<file path="config.mk">
export PLATFORM = ihp-sg13g2
export DESIGN_NAME = fb_access_arbiter_flat
export DESIGN_NICKNAME = d
export VERILOG_FILES = /design/src/rtl/fb_pkg.sv /design/src/rtl/fb_access_arbiter_if.sv /design/src/rtl/fb_wr_fifo.sv /design/src/rtl/fb_access_arbiter.sv /design/src/flat_wrapper.sv
export SDC_FILE = /design/constraint.sdc
export NUM_CORES = 1
export LEC_CHECK = 0
export BUFFER_PORTS_ARGS = -buffer_cell sg13g2_buf_2
export CORE_MARGIN = 22
export CORE_UTILIZATION = 56
export DETAILED_ROUTE_END_ITERATION = 8
export PLACE_DENSITY = 0.82
export SLEW_MARGIN = 20
export SYNTH_ARGS = -nofsm -noshare
export SYNTH_HDL_FRONTEND = slang
export SYNTH_HIERARCHICAL = 1
export SYNTH_SLANG_ARGS = --single-unit
</file>
<file path="constraint.sdc">
create_clock -name clk -period 2 [get_ports clk]
set_input_delay 0.5 -clock clk [delete_from_list [all_inputs] [get_ports clk]]
set_output_delay 0.5 -clock clk [all_outputs]
set_load 0.01 [all_outputs]
</file>
<file path="src/rtl/fb_pkg.sv">
// -----------------------------------------------------------------------------
// fb_pkg
//   Shared constants and types for the 320x240x8 framebuffer access path.
//   Geometry, bus widths, write-queue entry layout and the arbiter FSM
//   state encoding live here so the interface, FIFO and arbiter agree.
//   Optional feature macro used by the arbiter: FB_CLEAR_EN.
// -----------------------------------------------------------------------------
package fb_pkg;

  localparam int FB_W          = 320;
  localparam int FB_H          = 240;
  localparam int FB_PIXELS     = FB_W * FB_H;   // 76800
  localparam int ADDR_W        = 17;
  localparam int DATA_W        = 8;
  localparam int WR_FIFO_DEPTH = 4;

  typedef logic [ADDR_W-1:0] addr_t;
  typedef logic [DATA_W-1:0] data_t;

  // One queued pixel write.
  typedef struct packed {
    addr_t addr;
    data_t data;
  } wr_req_t;

  typedef enum logic [1:0] {
    IDLE     = 2'd0,
    CLR_WAIT = 2'd1,
    CLEAR    = 2'd2
  } fb_state_e;

  // True when the address maps onto a real pixel.
  function automatic logic addr_in_range(input addr_t a);
    return 32'(a) < FB_PIXELS;
  endfunction

endpackage

</file>
<file path="src/rtl/fb_access_arbiter_if.sv">
// -----------------------------------------------------------------------------
// fb_access_arbiter_if
//   Bundles the display-read, pixel-write, clear-control and BRAM port
//   signals of the framebuffer arbiter.
//   Modports:
//     slave  - the arbiter's view (consumes requests, drives the BRAM port)
//     master - the surrounding system's view (display, drawing logic, BRAM)
// -----------------------------------------------------------------------------
interface fb_access_arbiter_if;
  import fb_pkg::*;

  // display scan-out read
  logic  disp_req;
  addr_t disp_addr;
  data_t disp_data;
  logic  disp_valid;
  // pixel writer
  logic  wr_valid;
  logic  wr_ready;
  addr_t wr_addr;
  data_t wr_data;
  logic  wr_oob;
  // clear engine control
  logic  clr_start;
  data_t clr_color;
  logic  clr_busy;
  // single BRAM port
  addr_t mem_addr;
  logic  mem_we;
  data_t mem_wdata;
  data_t mem_rdata;

  modport slave (
    input  disp_req, disp_addr, wr_valid, wr_addr, wr_data,
           clr_start, clr_color, mem_rdata,
    output disp_data, disp_valid, wr_ready, wr_oob, clr_busy,
           mem_addr, mem_we, mem_wdata
  );

  modport master (
    output disp_req, disp_addr, wr_valid, wr_addr, wr_data,
           clr_start, clr_color, mem_rdata,
    input  disp_data, disp_valid, wr_ready, wr_oob, clr_busy,
           mem_addr, mem_we, mem_wdata
  );

endinterface

</file>
<file path="src/rtl/fb_wr_fifo.sv">
// -----------------------------------------------------------------------------
// fb_wr_fifo
//   Synchronous FIFO of {addr,data} pixel writes.
//   Ports:
//     clk, rst    clock, synchronous active-high reset (empties the queue)
//     push, din   enqueue din (caller guarantees !full)
//     pop, head   dequeue; head is the current oldest entry
//     full, empty occupancy flags
//   DEPTH must be a power of two >= 2.
// -----------------------------------------------------------------------------
module fb_wr_fifo
  import fb_pkg::*;
#(
  parameter int DEPTH = WR_FIFO_DEPTH
) (
  input  logic    clk,
  input  logic    rst,
  input  logic    push,
  input  wr_req_t din,
  input  logic    pop,
  output wr_req_t head,
  output logic    full,
  output logic    empty
);

  localparam int PTR_W = $clog2(DEPTH);

  // Pointers carry one extra wrap bit to tell full from empty.
  logic [PTR_W:0] wr_ptr, rd_ptr;
  wr_req_t        mem [DEPTH];

  always_ff @(posedge clk) begin
    // NOTE: registers are updated with non-blocking assignments so every
    // flop samples pre-edge values regardless of statement order.
    if (rst) begin
      wr_ptr <= '0;
      rd_ptr <= '0;
    end else begin
      if (push) wr_ptr <= wr_ptr + (PTR_W+1)'(1);
      if (pop)  rd_ptr <= rd_ptr + (PTR_W+1)'(1);
    end
  end

  // NOTE: storage is not reset; validity is tracked by the pointers alone,
  // which keeps the array mappable to plain RAM/LUT storage.
  always_ff @(posedge clk) begin
    if (push) mem[wr_ptr[PTR_W-1:0]] <= din;
  end

  assign head  = mem[rd_ptr[PTR_W-1:0]];
  assign empty = (wr_ptr == rd_ptr);
  assign full  = (wr_ptr[PTR_W] != rd_ptr[PTR_W]) &&
                 (wr_ptr[PTR_W-1:0] == rd_ptr[PTR_W-1:0]);

endmodule

</file>
<file path="src/rtl/fb_access_arbiter.sv">
// -----------------------------------------------------------------------------
// fb_access_arbiter
//   Owns the single port of the 320x240x8 framebuffer BRAM. Display reads
//   always win the port; pixel writes wait in a small FIFO and drain on
//   cycles the display leaves idle. Writes to addresses past the last pixel
//   are consumed without touching memory and flagged on wr_oob.
//   Optional full-screen clear engine enabled by the macro FB_CLEAR_EN.
//   Ports:
//     clk    pixel clock
//     rst    synchronous active-high reset
//     bus    fb_access_arbiter_if.slave: disp_* read port, wr_* write port,
//            clr_* clear control, mem_* BRAM port (1-cycle read latency)
// -----------------------------------------------------------------------------
module fb_access_arbiter
  import fb_pkg::*;
#(
  parameter int WR_FIFO_DEPTH = fb_pkg::WR_FIFO_DEPTH
) (
  input  logic                clk,
  input  logic                rst,
  fb_access_arbiter_if.slave  bus
);

  fb_state_e state_q, state_d;
  wr_req_t   head;
  logic      fifo_full, fifo_empty;
  logic      push, pop, wr_ready;
  logic      rd_pend_q, disp_valid_q;
  data_t     disp_data_q;
  addr_t     mem_addr;
  logic      mem_we;
  data_t     mem_wdata;
  logic      wr_oob;

  // New writes are refused while a clear is pending so none slip in between.
  assign wr_ready = !rst && !fifo_full && (state_q == IDLE);
  assign push     = bus.wr_valid && wr_ready;

  fb_wr_fifo #(.DEPTH(WR_FIFO_DEPTH)) u_wr_fifo (
    .clk   (clk),
    .rst   (rst),
    .push  (push),
    .din   ('{addr: bus.wr_addr, data: bus.wr_data}),
    .pop   (pop),
    .head  (head),
    .full  (fifo_full),
    .empty (fifo_empty)
  );

`ifdef FB_CLEAR_EN
  localparam addr_t CLR_LAST = ADDR_W'(FB_PIXELS - 1);
  addr_t clr_cnt_q;
  data_t clr_color_q;
  logic  clr_wr;
`endif

  // Port select: display read > clear write > FIFO head.
  always_comb begin
    // NOTE: every signal driven here gets a default first, so no path
    // leaves one unassigned and no latch is inferred.
    state_d   = state_q;
    pop       = 1'b0;
    mem_addr  = '0;
    mem_we    = 1'b0;
    mem_wdata = '0;
    wr_oob    = 1'b0;
`ifdef FB_CLEAR_EN
    clr_wr    = 1'b0;
`endif
    if (!rst) begin
      if (bus.disp_req) begin
        mem_addr = bus.disp_addr;
`ifdef FB_CLEAR_EN
      end else if (state_q == CLEAR) begin
        mem_addr  = clr_cnt_q;
        mem_we    = 1'b1;
        mem_wdata = clr_color_q;
        clr_wr    = 1'b1;
`endif
      end else if (!fifo_empty) begin
        // Out-of-range entries are still popped so the queue keeps moving.
        pop       = 1'b1;
        mem_addr  = head.addr;
        mem_wdata = head.data;
        mem_we    = addr_in_range(head.addr);
        wr_oob    = !addr_in_range(head.addr);
      end
    end

`ifdef FB_CLEAR_EN
    unique case (state_q)
      IDLE:     if (bus.clr_start) state_d = CLR_WAIT;
      CLR_WAIT: if (fifo_empty)    state_d = CLEAR;
      CLEAR:    if (clr_wr && clr_cnt_q == CLR_LAST) state_d = IDLE;
      default:  state_d = IDLE;
    endcase
`endif
  end

  always_ff @(posedge clk) begin
    if (rst) begin
      state_q      <= IDLE;
      rd_pend_q    <= 1'b0;
      disp_valid_q <= 1'b0;
      disp_data_q  <= '0;
    end else begin
      state_q      <= state_d;
      // BRAM data arrives one cycle after the address; register it once more.
      rd_pend_q    <= bus.disp_req;
      disp_valid_q <= rd_pend_q;
      if (rd_pend_q) disp_data_q <= bus.mem_rdata;
    end
  end

`ifdef FB_CLEAR_EN
  always_ff @(posedge clk) begin
    if (rst) begin
      clr_cnt_q   <= '0;
      clr_color_q <= '0;
    end else begin
      if (state_q == IDLE && bus.clr_start) clr_color_q <= bus.clr_color;
      // The counter only moves on cycles the clear actually owned the port.
      if (clr_wr) clr_cnt_q <= (clr_cnt_q == CLR_LAST) ? '0 : clr_cnt_q + ADDR_W'(1);
    end
  end

  assign bus.clr_busy = (state_q != IDLE);
`else
  logic unused_clr;
  assign unused_clr   = ^{bus.clr_start, bus.clr_color};
  assign bus.clr_busy = 1'b0;
`endif

  assign bus.disp_data  = disp_data_q;
  assign bus.disp_valid = disp_valid_q;
  assign bus.wr_ready   = wr_ready;
  assign bus.wr_oob     = wr_oob;
  assign bus.mem_addr   = mem_addr;
  assign bus.mem_we     = mem_we;
  assign bus.mem_wdata  = mem_wdata;

endmodule

</file>
<file path="src/flat_wrapper.sv">
// flat-port wrapper written by rule: the top's interface ports become plain ports
module fb_access_arbiter_flat import fb_pkg::*;
#(
  parameter int WR_FIFO_DEPTH = fb_pkg::WR_FIFO_DEPTH
)
  (clk, rst, bus_disp_req, bus_disp_addr, bus_wr_valid, bus_wr_addr, bus_wr_data, bus_clr_start, bus_clr_color, bus_mem_rdata, bus_disp_data, bus_disp_valid, bus_wr_ready, bus_wr_oob, bus_clr_busy, bus_mem_addr, bus_mem_we, bus_mem_wdata);
  fb_access_arbiter_if bus_i ();
  input  logic clk;
  input  logic rst;
  input wire logic [$bits(bus_i.disp_req)-1:0] bus_disp_req;
  input wire logic [$bits(bus_i.disp_addr)-1:0] bus_disp_addr;
  input wire logic [$bits(bus_i.wr_valid)-1:0] bus_wr_valid;
  input wire logic [$bits(bus_i.wr_addr)-1:0] bus_wr_addr;
  input wire logic [$bits(bus_i.wr_data)-1:0] bus_wr_data;
  input wire logic [$bits(bus_i.clr_start)-1:0] bus_clr_start;
  input wire logic [$bits(bus_i.clr_color)-1:0] bus_clr_color;
  input wire logic [$bits(bus_i.mem_rdata)-1:0] bus_mem_rdata;
  output wire logic [$bits(bus_i.disp_data)-1:0] bus_disp_data;
  output wire logic [$bits(bus_i.disp_valid)-1:0] bus_disp_valid;
  output wire logic [$bits(bus_i.wr_ready)-1:0] bus_wr_ready;
  output wire logic [$bits(bus_i.wr_oob)-1:0] bus_wr_oob;
  output wire logic [$bits(bus_i.clr_busy)-1:0] bus_clr_busy;
  output wire logic [$bits(bus_i.mem_addr)-1:0] bus_mem_addr;
  output wire logic [$bits(bus_i.mem_we)-1:0] bus_mem_we;
  output wire logic [$bits(bus_i.mem_wdata)-1:0] bus_mem_wdata;
  assign bus_i.disp_req = bus_disp_req;
  assign bus_i.disp_addr = bus_disp_addr;
  assign bus_i.wr_valid = bus_wr_valid;
  assign bus_i.wr_addr = bus_wr_addr;
  assign bus_i.wr_data = bus_wr_data;
  assign bus_i.clr_start = bus_clr_start;
  assign bus_i.clr_color = bus_clr_color;
  assign bus_i.mem_rdata = bus_mem_rdata;
  assign bus_disp_data = bus_i.disp_data;
  assign bus_disp_valid = bus_i.disp_valid;
  assign bus_wr_ready = bus_i.wr_ready;
  assign bus_wr_oob = bus_i.wr_oob;
  assign bus_clr_busy = bus_i.clr_busy;
  assign bus_mem_addr = bus_i.mem_addr;
  assign bus_mem_we = bus_i.mem_we;
  assign bus_mem_wdata = bus_i.mem_wdata;
  fb_access_arbiter #(.WR_FIFO_DEPTH(WR_FIFO_DEPTH)) u_core (.clk(clk), .rst(rst), .bus(bus_i));
endmodule
</file>
==> flow_metrics.env, run 1 <==
export IMPL_ys_flop_type="dfrbpq_1"
export IMPL_overflow=0
export IMPL_p_per_area_mw_per_mm2=509.8
export IMPL_pin_count=101
export IMPL_drtIter0Drc=103
export IMPL_p_sw_mw=1.078
export IMPL_dr_max_layer_used="Metal4"
export IMPL_drive_gt1_frac=0.2586
export IMPL_drc=0
export IMPL_swShare=0.1676
export IMPL_fin_skew_ps=7.260
export IMPL_ant_nets=0
export IMPL_fin_crit_sh=0.9418
export IMPL_synth_most_common_cell="dfrbpq_1"
export IMPL_worstSetupStartpointType="register"
export IMPL_grt_max_degree=17
export IMPL_p_comb_frac=0.099
export IMPL_antenna_found_initial=0
export IMPL_coreArea_mm2=0.01703
export IMPL_intPower_mw=5.350
export IMPL_netlist_area_mm2=0.009845
export IMPL_gp_congestion=0.5343
export IMPL_clk_pin_slew_worst_paths_ps=30
export IMPL_antenna_cells=0
export IMPL_worstPathMaxFanout=5
export IMPL_grt_pass1_wl_mm=27.24
export IMPL_fp_dieArea_mm2=0.03118
export IMPL_die_w_um=176.6
export IMPL_slew_viol_final=0
export IMPL_placed_cell_area_mm2=0.01157
export IMPL_insertion_delay_ps=420
export IMPL_numCtsBuffers=49
export IMPL_hold_class="input pin to register"
export IMPL_crit_type="register to output port"
export IMPL_yosys_top_cells_count="118 x dfrbpq_1, 95 x mux2_1, 25 x mux4_1, 20 x inv_1, 17 x a22oi_1"
export IMPL_syn_to_final_growth_pct=28.09
export IMPL_cts_tree="done"
export IMPL_cts_root_buffer="buf_4"
export IMPL_clk_path_buf_depth=3
export IMPL_vias=3544
export IMPL_yosys_area_top_type="dfrbpq_1"
export IMPL_violations="max-fanout violations"
export IMPL_drt_total_wl_mm=17.60
export IMPL_final_nets=720
export IMPL_ys_seq_area_frac=0.5872
export IMPL_setup_violations=0
export IMPL_ys_warn_count=5
export IMPL_cp_arrival_ps=1380
export IMPL_yosys_register_bits=118
export IMPL_numPortBuffers=90
export IMPL_outcome="complete, but fails checks"
export IMPL_synth_cells=375
export IMPL_finish_instance_area_mm2=0.01261
export IMPL_end_kind="output port"
export IMPL_drt_wirelength_per_cell_um=26.47
export IMPL_power_frac_seq=0.605
export IMPL_grt_setup_unrepaired="true"
export IMPL_wl_metal3_mm=7.655
export IMPL_initial_core_util=0.5782
export IMPL_wl_metal2_mm=9.825
export IMPL_rows=34
export IMPL_grtUsageTotal=0.07798
export IMPL_min_period_ps=1884
export IMPL_synth_distinct_cells=26
export IMPL_stdcell_count=665
export IMPL_avgSynthCellArea_um2=26.25
export IMPL_slew_limit_headroom=0.8733
export IMPL_hold_buffers=0
export IMPL_placed_cells=596
export IMPL_peakVddDrop_v=0.005650
export IMPL_cap_viol_max_count=0
export IMPL_final_setup_tns_ps=0
export IMPL_htree_levels=5
export IMPL_fillers=704
export IMPL_dr_pass1_iters=4
export IMPL_holdWs_ps=255.8
export IMPL_synth_top_cell_area_share=0.5872
export IMPL_die_y_um=176.6
export IMPL_route_metal4_wl_um=120
export IMPL_fmax_mhz=530.9
export IMPL_well_tap_count=0
export IMPL_drv_fanout=1
export IMPL_grt_pass1_vias=3987
export IMPL_leakage_nw=367.1
export IMPL_pwr_share_clk=0.296
export IMPL_tightest_slew_ps=317.8
export IMPL_finalHoldViolations=0
export IMPL_final_util=0.7406
export IMPL_cts_sinks=118
export IMPL_hpwl_mm=13.14
export IMPL_synth_area_top_cells="dfrbpq_1 59%, mux2_1 18%, mux4_1 9.7%"
export IMPL_required_ps=1500
export IMPL_vias_per_cell=5.329
power by group through the flow:
stage	clock network (mW)	logic (mW)	registers, mW
after global routing	2.06	0.689	3.92
after floorplan	0	0.471	3.86
after CTS	1.92	0.627	3.89
final	1.90	0.636	3.89
after global placement	0	0.595	3.90
after detailed placement	0	0.616	3.92
registers in the layout, indices dropped and copies added (netlist names), named ones only:
signal and cells:
u_core/bus.disp_valid 1, u_core/u_wr_fifo/rd_ptr 3, u_core/bus.disp_data 8, u_core/rd_pend_q 1, u_core/u_wr_fifo/mem 100, u_core/u_wr_fifo/wr_ptr 3
routing by layer:
layer / GRT usage / vias to the layer above
Metal5: 0 / -
Metal4: 0 / 0
Metal3: 0.1227 / 23
Metal2: 0.1981 / 1601
Metal1: - / 1920
critical path: stages, from the launching register on:
cell and delay [ps]:
dfrbpq_2 200, buf_1 100, buf_2 170, mux4_1 270, a22oi_1 90, inv_1 50, buf_2 80
through the flow:
| step | total power [mW] | worst slack (ps) |
|---|---|---|
| 5_1_grt | 6.666 | -13.34 |
| 2_1_floorplan | 4.335 | 332.8 |
| 6_report | 6.428 | 116.3 |
| 4_1_cts | 6.441 | 7.557 |
| 3_5_place_dp | 4.539 | 153.2 |
| 3_3_place_gp | 4.496 | 167.1 |
area by class of cell:
type | count | area [µm²] | share of cell area
clock buffer | 49 | 856.4 | 0.06791
clock inverter | 10 | 54.43 | 0.004317
inverter | 20 | 108.9 | 0.008633
multi-input combinational | 210 | 3616 | 0.2868
sequential | 118 | 5788 | 0.4590
tie | 119 | 863.7 | 0.06849
timing repair buffer | 139 | 1323 | 0.1049
cells in the final DEF (no fill, tap or decap), types with 4 or more instances in the layout:
| cell type | n |
|---|---|
| a21oi_1 | 10 |
| a22oi_1 | 17 |
| and2_1 | 9 |
| buf_1 | 28 |
| buf_2 | 102 |
| buf_4 | 35 |
| buf_8 | 23 |
| dfrbpq_1 | 114 |
| dfrbpq_2 | 4 |
| inv_1 | 30 |
| mux2_1 | 95 |
| mux2_2 | 5 |
| mux4_1 | 25 |
| nand2_1 | 11 |
| nand2b_1 | 8 |
| nor2_1 | 10 |
| tiehi | 118 |
| xnor2_1 | 5 |
| xor2_1 | 4 |
kinds of logic (layout without fill, tap and decap cells):
group / Yosys count / after routing / synth area share
AO/OA/AOI/OAI: 28 / 28 / 0.02887
multiplexers: 125 / 125 / 0.2820
buffers and inverters: 44 / 218 / 0.04331
XOR/XNOR: 9 / 9 / 0.01327
other: 3 / 119 / 0.002212
AND/OR/NAND/NOR: 48 / 48 / 0.04313
flip-flops: 118 / 118 / 0.5872
worst paths after layout:
kind | end | cells past startpoint | start | slack [ps]
max | bus_mem_addr[0] | 6 | register | 120
min | u_core/bus.disp_data[3] | 3 | bus_mem_rdata[3] | 260
max reg2reg | u_core/u_wr_fifo/mem[1][21] | 10 | u_core/u_wr_fifo/wr_ptr[1] | 390
min reg2reg | u_core/bus.disp_data[1] | 2 | u_core/bus.disp_data[1] | 310
what timing repair did:
| action | 4_1_cts | 5_1_grt |
|---|---|---|
| setup endpoints to repair | 25 | 22 |
| setup buffers | 2 | 8 |
| gates resized for setup | 5 | 9 |
| pin swaps | 1 | 4 |
Note: power is estimated with default switching activity, not from simulation.
==> run 2, diff against run 1 <==
--- a/config.mk
+++ b/config.mk
@@ -7,9 +7,9 @@
 export LEC_CHECK = 0
 export BUFFER_PORTS_ARGS = -buffer_cell sg13g2_buf_2
 export CORE_MARGIN = 22
-export CORE_UTILIZATION = 56
+export CORE_UTILIZATION = 60
 export DETAILED_ROUTE_END_ITERATION = 8
-export PLACE_DENSITY = 0.82
+export PLACE_DENSITY = 0.87
 export SLEW_MARGIN = 20
 export SYNTH_ARGS = -nofsm -noshare
 export SYNTH_HDL_FRONTEND = slang
==> constraint.sdc (replaced) <==
create_clock -name clk -period 2.2 [get_ports clk]
set_input_delay 0.55 -clock clk [delete_from_list [all_inputs] [get_ports clk]]
set_output_delay 0.55 -clock clk [all_outputs]
set_load 0.01 [all_outputs]
==> flow_metrics.env, run 2 (same netlist as run 1, synthesis figures left out) <==
export IMPL_fin_crit_sh=0.9502
export IMPL_min_path_cells=2
export IMPL_clk_path_buf_depth=3
export IMPL_numCtsBuffers=49
export IMPL_power_frac_seq=0.605
export IMPL_peakVddDrop_v=0.003211
export IMPL_tightest_slew_ps=395.4
export IMPL_layout_common_cells="118 x tiehi, 116 x dfrbpq_1, 100 x buf_2"
export IMPL_insertion_delay_ps=420
export IMPL_slew_limit_headroom=0.8423
export IMPL_antenna_cells=0
export IMPL_required_ps=1650
export IMPL_numPortBuffers=90
export IMPL_pin_count=101
export IMPL_setup_violations=0
export IMPL_cp_arrival_ps=1540
export IMPL_outcome="complete, but fails checks"
export IMPL_cp_slowest_stage_delay_ps=230
export IMPL_power_total_mw=5.848
export IMPL_cts_root_buffer="buf_4"
export IMPL_crit_buf_inv=4
export IMPL_cp_top_family="buffers and inverters"
export IMPL_p_per_area_mw_per_mm2=470.3
export IMPL_final_nets=705
export IMPL_min_period_ps=2091
export IMPL_vias=3511
export IMPL_clk_pin_slew_worst_paths_ps=40
export IMPL_grt_max_degree=17
export IMPL_hold_path_end="u_core/bus.disp_data[3]"
export IMPL_slew_viol_final=0
export IMPL_antenna_found_initial=0
export IMPL_hp_start="rst"
export IMPL_largest_reg_flops=100
export IMPL_htree_levels=5
export IMPL_placed_cells=591
export IMPL_drtIter0Drc=161
export IMPL_hpwl_mm=13.14
export IMPL_drive_gt1_frac=0.2538
export IMPL_drt_wirelength_per_cell_um=27.22
export IMPL_vias_per_cell=5.402
export IMPL_initial_core_util=0.6181
export IMPL_well_tap_count=0
export IMPL_finalHoldViolations=0
export IMPL_cap_viol_max_count=0
export IMPL_r2r_start="u_core/u_wr_fifo/wr_ptr[0]"
export IMPL_leakage_nw=314.0
export IMPL_mostFrequentLayoutCell="tiehi"
export IMPL_hold_buffers=0
export IMPL_fillers=581
export IMPL_p_sw_uw=992.2
export IMPL_rows=33
export IMPL_end_kind="output port"
export IMPL_worstPathCellList="xnor2_1, and3_1, nor3_2, buf_2, buf_4, a22oi_1, inv_1, buf_2"
export IMPL_cts_tree="done"
export IMPL_reg2reg_slack_ps=530
export IMPL_grt_pass1_vias=3888
export IMPL_pwr_share_clk=0.298
export IMPL_cts_sinks=118
export IMPL_crit_top_cell="buf_2"
export IMPL_die_w_um=172.1
export IMPL_gp_congestion=0.5243
export IMPL_ant_nets=0
export IMPL_overflow=0
export IMPL_worstSetupStartpointType="register"
export IMPL_p_comb_frac=0.097
export IMPL_fin_skew_ps=6.694
export IMPL_drt_total_wl_mm=17.70
export IMPL_rr_worst_depth=9
export IMPL_fmax_mhz=478.3
export IMPL_grtUsageTotal=0.08228
export IMPL_intPower_mw=4.856
export IMPL_die_y_um=172.1
export IMPL_swShare=0.1697
export IMPL_dr_pass1_iters=5
export IMPL_hold_class="input pin to register"
export IMPL_syn_to_final_growth_pct=26.32
export IMPL_worstReg2RegEnd="u_core/u_wr_fifo/mem[1][6]"
export IMPL_drv_fanout=1
export IMPL_fp_dieArea_mm2=0.02962
export IMPL_coreArea_mm2=0.01593
export IMPL_slowest_stage="dfrbpq_1"
export IMPL_drc=0
export IMPL_crit_type="register to output port"
export IMPL_violations="max-fanout violations"
export IMPL_stdcell_count=650
export IMPL_worstPathMaxFanout=8
export IMPL_grt_pass1_wl_mm=26.98
==> run 2: how the worst max path moves through the flow <==
| stage | cells after the start | start | end | slack, ps |
|---|---|---|---|---|
| final | 8 | u_core/u_wr_fifo/wr_ptr[0] | bus_mem_addr[2] | 110 |
| after global routing | 8 | u_core/u_wr_fifo/wr_ptr[0] | bus_mem_addr[2] | -20 |
| after CTS | 8 | u_core/u_wr_fifo/wr_ptr[1] | bus_mem_addr[6] | 30 |
| after detailed placement | 7 | rst | bus_mem_addr[2] | 280 |
| after global placement | 7 | rst | bus_mem_addr[2] | 300 |
| after floorplan | 7 | rst | u_core/u_wr_fifo/mem[0][0] | 480 |
==> run 2: cell type report <==
cell class              count  area [µm²]  area share
tie cells                 119       863.7     0.06945
clock inverters            10       54.43    0.004377
inverters                  20       108.9    0.008754
multi-input cells         210        3616      0.2908
flip-flops and latches    118        5784      0.4651
repair buffers            124        1152     0.09265
clock buffers              49       856.4     0.06886
==> run 2: repair_timing <==
item                       CTS  global route
resized for setup            2             5
setup buffers                0             0
gates cloned                 0             0
setup endpoints to repair    2            19
==> run 2: power groups by stage <==
stage | clock (mW) | sequential [mW] | combinational [mW]
2_1_floorplan | 0 | 3.51 | 0.428
3_3_place_gp | 0 | 3.55 | 0.537
3_5_place_dp | 0 | 3.57 | 0.556
4_1_cts | 1.75 | 3.54 | 0.565
5_1_grt | 1.87 | 3.57 | 0.613
6_report | 1.74 | 3.54 | 0.567
==> run 2: per-stage QoR <==
| stage | TNS (ps) | hold WS, ps | util | instance area (µm²) | setup slack (ps) |
|---|---|---|---|---|---|
| finish | 0 | 305.7 | 0.7808 | 12440 | 109.5 |
| floorplan | 0 | 298.5 | - | 10690 | 482.8 |
| detailed placement | 0 | 301.4 | 0.7224 | 11510 | 276.0 |
| CTS | 0 | 292.4 | 0.7798 | 12420 | 31.10 |
| global placement | 0 | 290.6 | 0.7224 | 11510 | 301.5 |
| global route | -54.91 | 273.4 | 0.7808 | 12440 | -18.60 |
==> run 2: metal layers <==
layer	wire length, µm	part of all wire	GRT usage	vias to the layer above
Metal2	9978	0.56	0.2163	1575
Metal4	189	0.011	0	0
Metal5	0	0	0	-
Metal1	-	-	-	1893
Metal3	7527	0.43	0.1239	43
==> run 3, diff against run 2 <==
--- a/config.mk
+++ b/config.mk
@@ -10,6 +10,7 @@
 export CORE_UTILIZATION = 60
 export DETAILED_ROUTE_END_ITERATION = 8
 export PLACE_DENSITY = 0.87
+export SETUP_SLACK_MARGIN = 0.15
 export SLEW_MARGIN = 20
 export SYNTH_ARGS = -nofsm -noshare
 export SYNTH_HDL_FRONTEND = slang
==> flow_metrics.env, run 3 (same netlist as run 1, synthesis figures left out) <==
export IMPL_grt_max_degree=17
export IMPL_antenna_cells=0
export IMPL_clk_pin_slew_worst_paths_ps=40
export IMPL_numPortBuffers=90
export IMPL_ant_nets=0
export IMPL_worstSetupStartpointType="register"
export IMPL_gp_congestion=0.5243
export IMPL_grt_pass1_wl_mm=27.17
export IMPL_drt_total_wl_mm=18.07
export IMPL_mostFrequentLayoutCell="tiehi"
export IMPL_rows=33
export IMPL_syn_to_final_growth_pct=28.01
export IMPL_fin_crit_sh=0.8987
export IMPL_die_w_um=172.1
export IMPL_initial_core_util=0.6181
export IMPL_final_setup_tns_ps=0
export IMPL_die_y_um=172.1
export IMPL_slew_limit_headroom=0.8447
export IMPL_grtUsageTotal=0.08289
export IMPL_outcome="complete, but fails checks"
export IMPL_cp_arrival_ps=1430
export IMPL_post_place_ws_ps=276.0
export IMPL_finalHoldViolations=0
export IMPL_grt_setup_unrepaired="true"
export IMPL_hpwl_mm=13.14
export IMPL_end_kind="output port"
export IMPL_leakage_nw=308.8
export IMPL_fmax_mhz=505.8
export IMPL_drc=0
export IMPL_peakVddDrop_v=0.003793
export IMPL_cts_tree="done"
export IMPL_setup_slack_ps=222.8
export IMPL_setup_violations=0
export IMPL_tightest_slew_ps=389.4
export IMPL_coreArea_mm2=0.01593
export IMPL_numCtsBuffers=49
export IMPL_htree_levels=5
export IMPL_layout_common_cells="118 x tiehi, 112 x dfrbpq_1, 99 x buf_2"
export IMPL_grt_pass1_vias=3900
export IMPL_cap_viol_max_count=0
export IMPL_drt_wirelength_per_cell_um=27.29
export IMPL_drv_fanout=1
export IMPL_drive_gt1_frac=0.2598
export IMPL_cts_sinks=118
export IMPL_power_total_mw=5.869
export IMPL_hold_class="input pin to register"
export IMPL_insertion_delay_ps=420
export IMPL_fin_skew_ps=7.632
export IMPL_pin_count=101
export IMPL_vias_per_cell=5.384
export IMPL_largest_reg_flops=100
export IMPL_p_per_area_mw_per_mm2=465.7
export IMPL_cts_root_buffer="buf_4"
export IMPL_crit_type="register to output port"
export IMPL_vias=3564
export IMPL_dr_pass1_iters=5
export IMPL_antenna_found_initial=0
export IMPL_required_ps=1650
export IMPL_fp_dieArea_mm2=0.02962
export IMPL_min_period_ps=1977
export IMPL_well_tap_count=0
export IMPL_overflow=0
export IMPL_slew_viol_final=0
export IMPL_clk_path_buf_depth=3
export IMPL_final_nets=717
export IMPL_violations="max-fanout violations"
export IMPL_worstPathMaxFanout=8
export IMPL_drtIter0Drc=157
run 3: worst max-delay path, cell delays in order, from the launching register on:
cell and delay, ps:
dfrbpq_2 200, xnor2_1 120, and3_1 110, nor3_2 140
buf_8 130, buf_8 80, a22oi_1 70, inv_1 50
buf_2 90
run 3: area by class of cell:
| cell class | count | area [µm²] |
|---|---|---|
| clock buffer | 49 | 856.4 |
| clock inverter | 10 | 54.43 |
| fill | 567 | 3324 |
| inverter | 20 | 108.9 |
| multi-input combinational | 210 | 3616 |
| sequential | 118 | 5792 |
| tie | 119 | 863.7 |
| timing repair buffer | 136 | 1312 |
run 3: stage by stage:
step	hold slack [ps]	util	instance area [µm²]	std cells
finish	303.2	0.7913	12600	662
global route	267.5	0.7913	12600	662
CTS	292.4	0.7830	12470	653
floorplan	298.5	-	10690	491
global placement	290.6	0.7224	11510	591
detailed placement	301.4	0.7224	11510	591
run 3: power breakdown:
group / switching [mW] / total, mW / internal [mW]
sequential: 0.135 / 3.54 / 3.40
combinational: 0.212 / 0.585 / 0.372
clock: 0.654 / 1.75 / 1.09
run 3: what timing repair did:
| item | 4_1_cts | 5_1_grt |
|---|---|---|
| hold endpoints to repair | 0 | 0 |
| setup buffers | 3 | 9 |
| pin swaps | 0 | 8 |
| hold buffers | 0 | 0 |
| gates resized for setup | 10 | 11 |
| setup endpoints to repair | 22 | 24 |
run 3: worst paths after layout:
kind                                    from                          to  slack, ps  depth (start not counted)
setup / recovery  u_core/u_wr_fifo/rd_ptr[0]            bus_mem_addr[11]        220                          8
hold / removal              bus_mem_rdata[5]     u_core/bus.disp_data[5]        300                          3
setup reg to reg  u_core/u_wr_fifo/rd_ptr[0]  u_core/u_wr_fifo/mem[1][6]        510                         10
hold reg to reg      u_core/bus.disp_data[5]     u_core/bus.disp_data[5]        310                          2
run 3: routing by layer:
| metal | global-route usage | routed length (µm) | vias to the layer above |
|---|---|---|---|
| Metal3 | 0.1239 | 7631 | 55 |
| Metal4 | 0 | 309 | 0 |
| Metal2 | 0.2191 | 10120 | 1591 |
| Metal5 | 0 | 0 | - |
| Metal1 | - | - | 1918 |
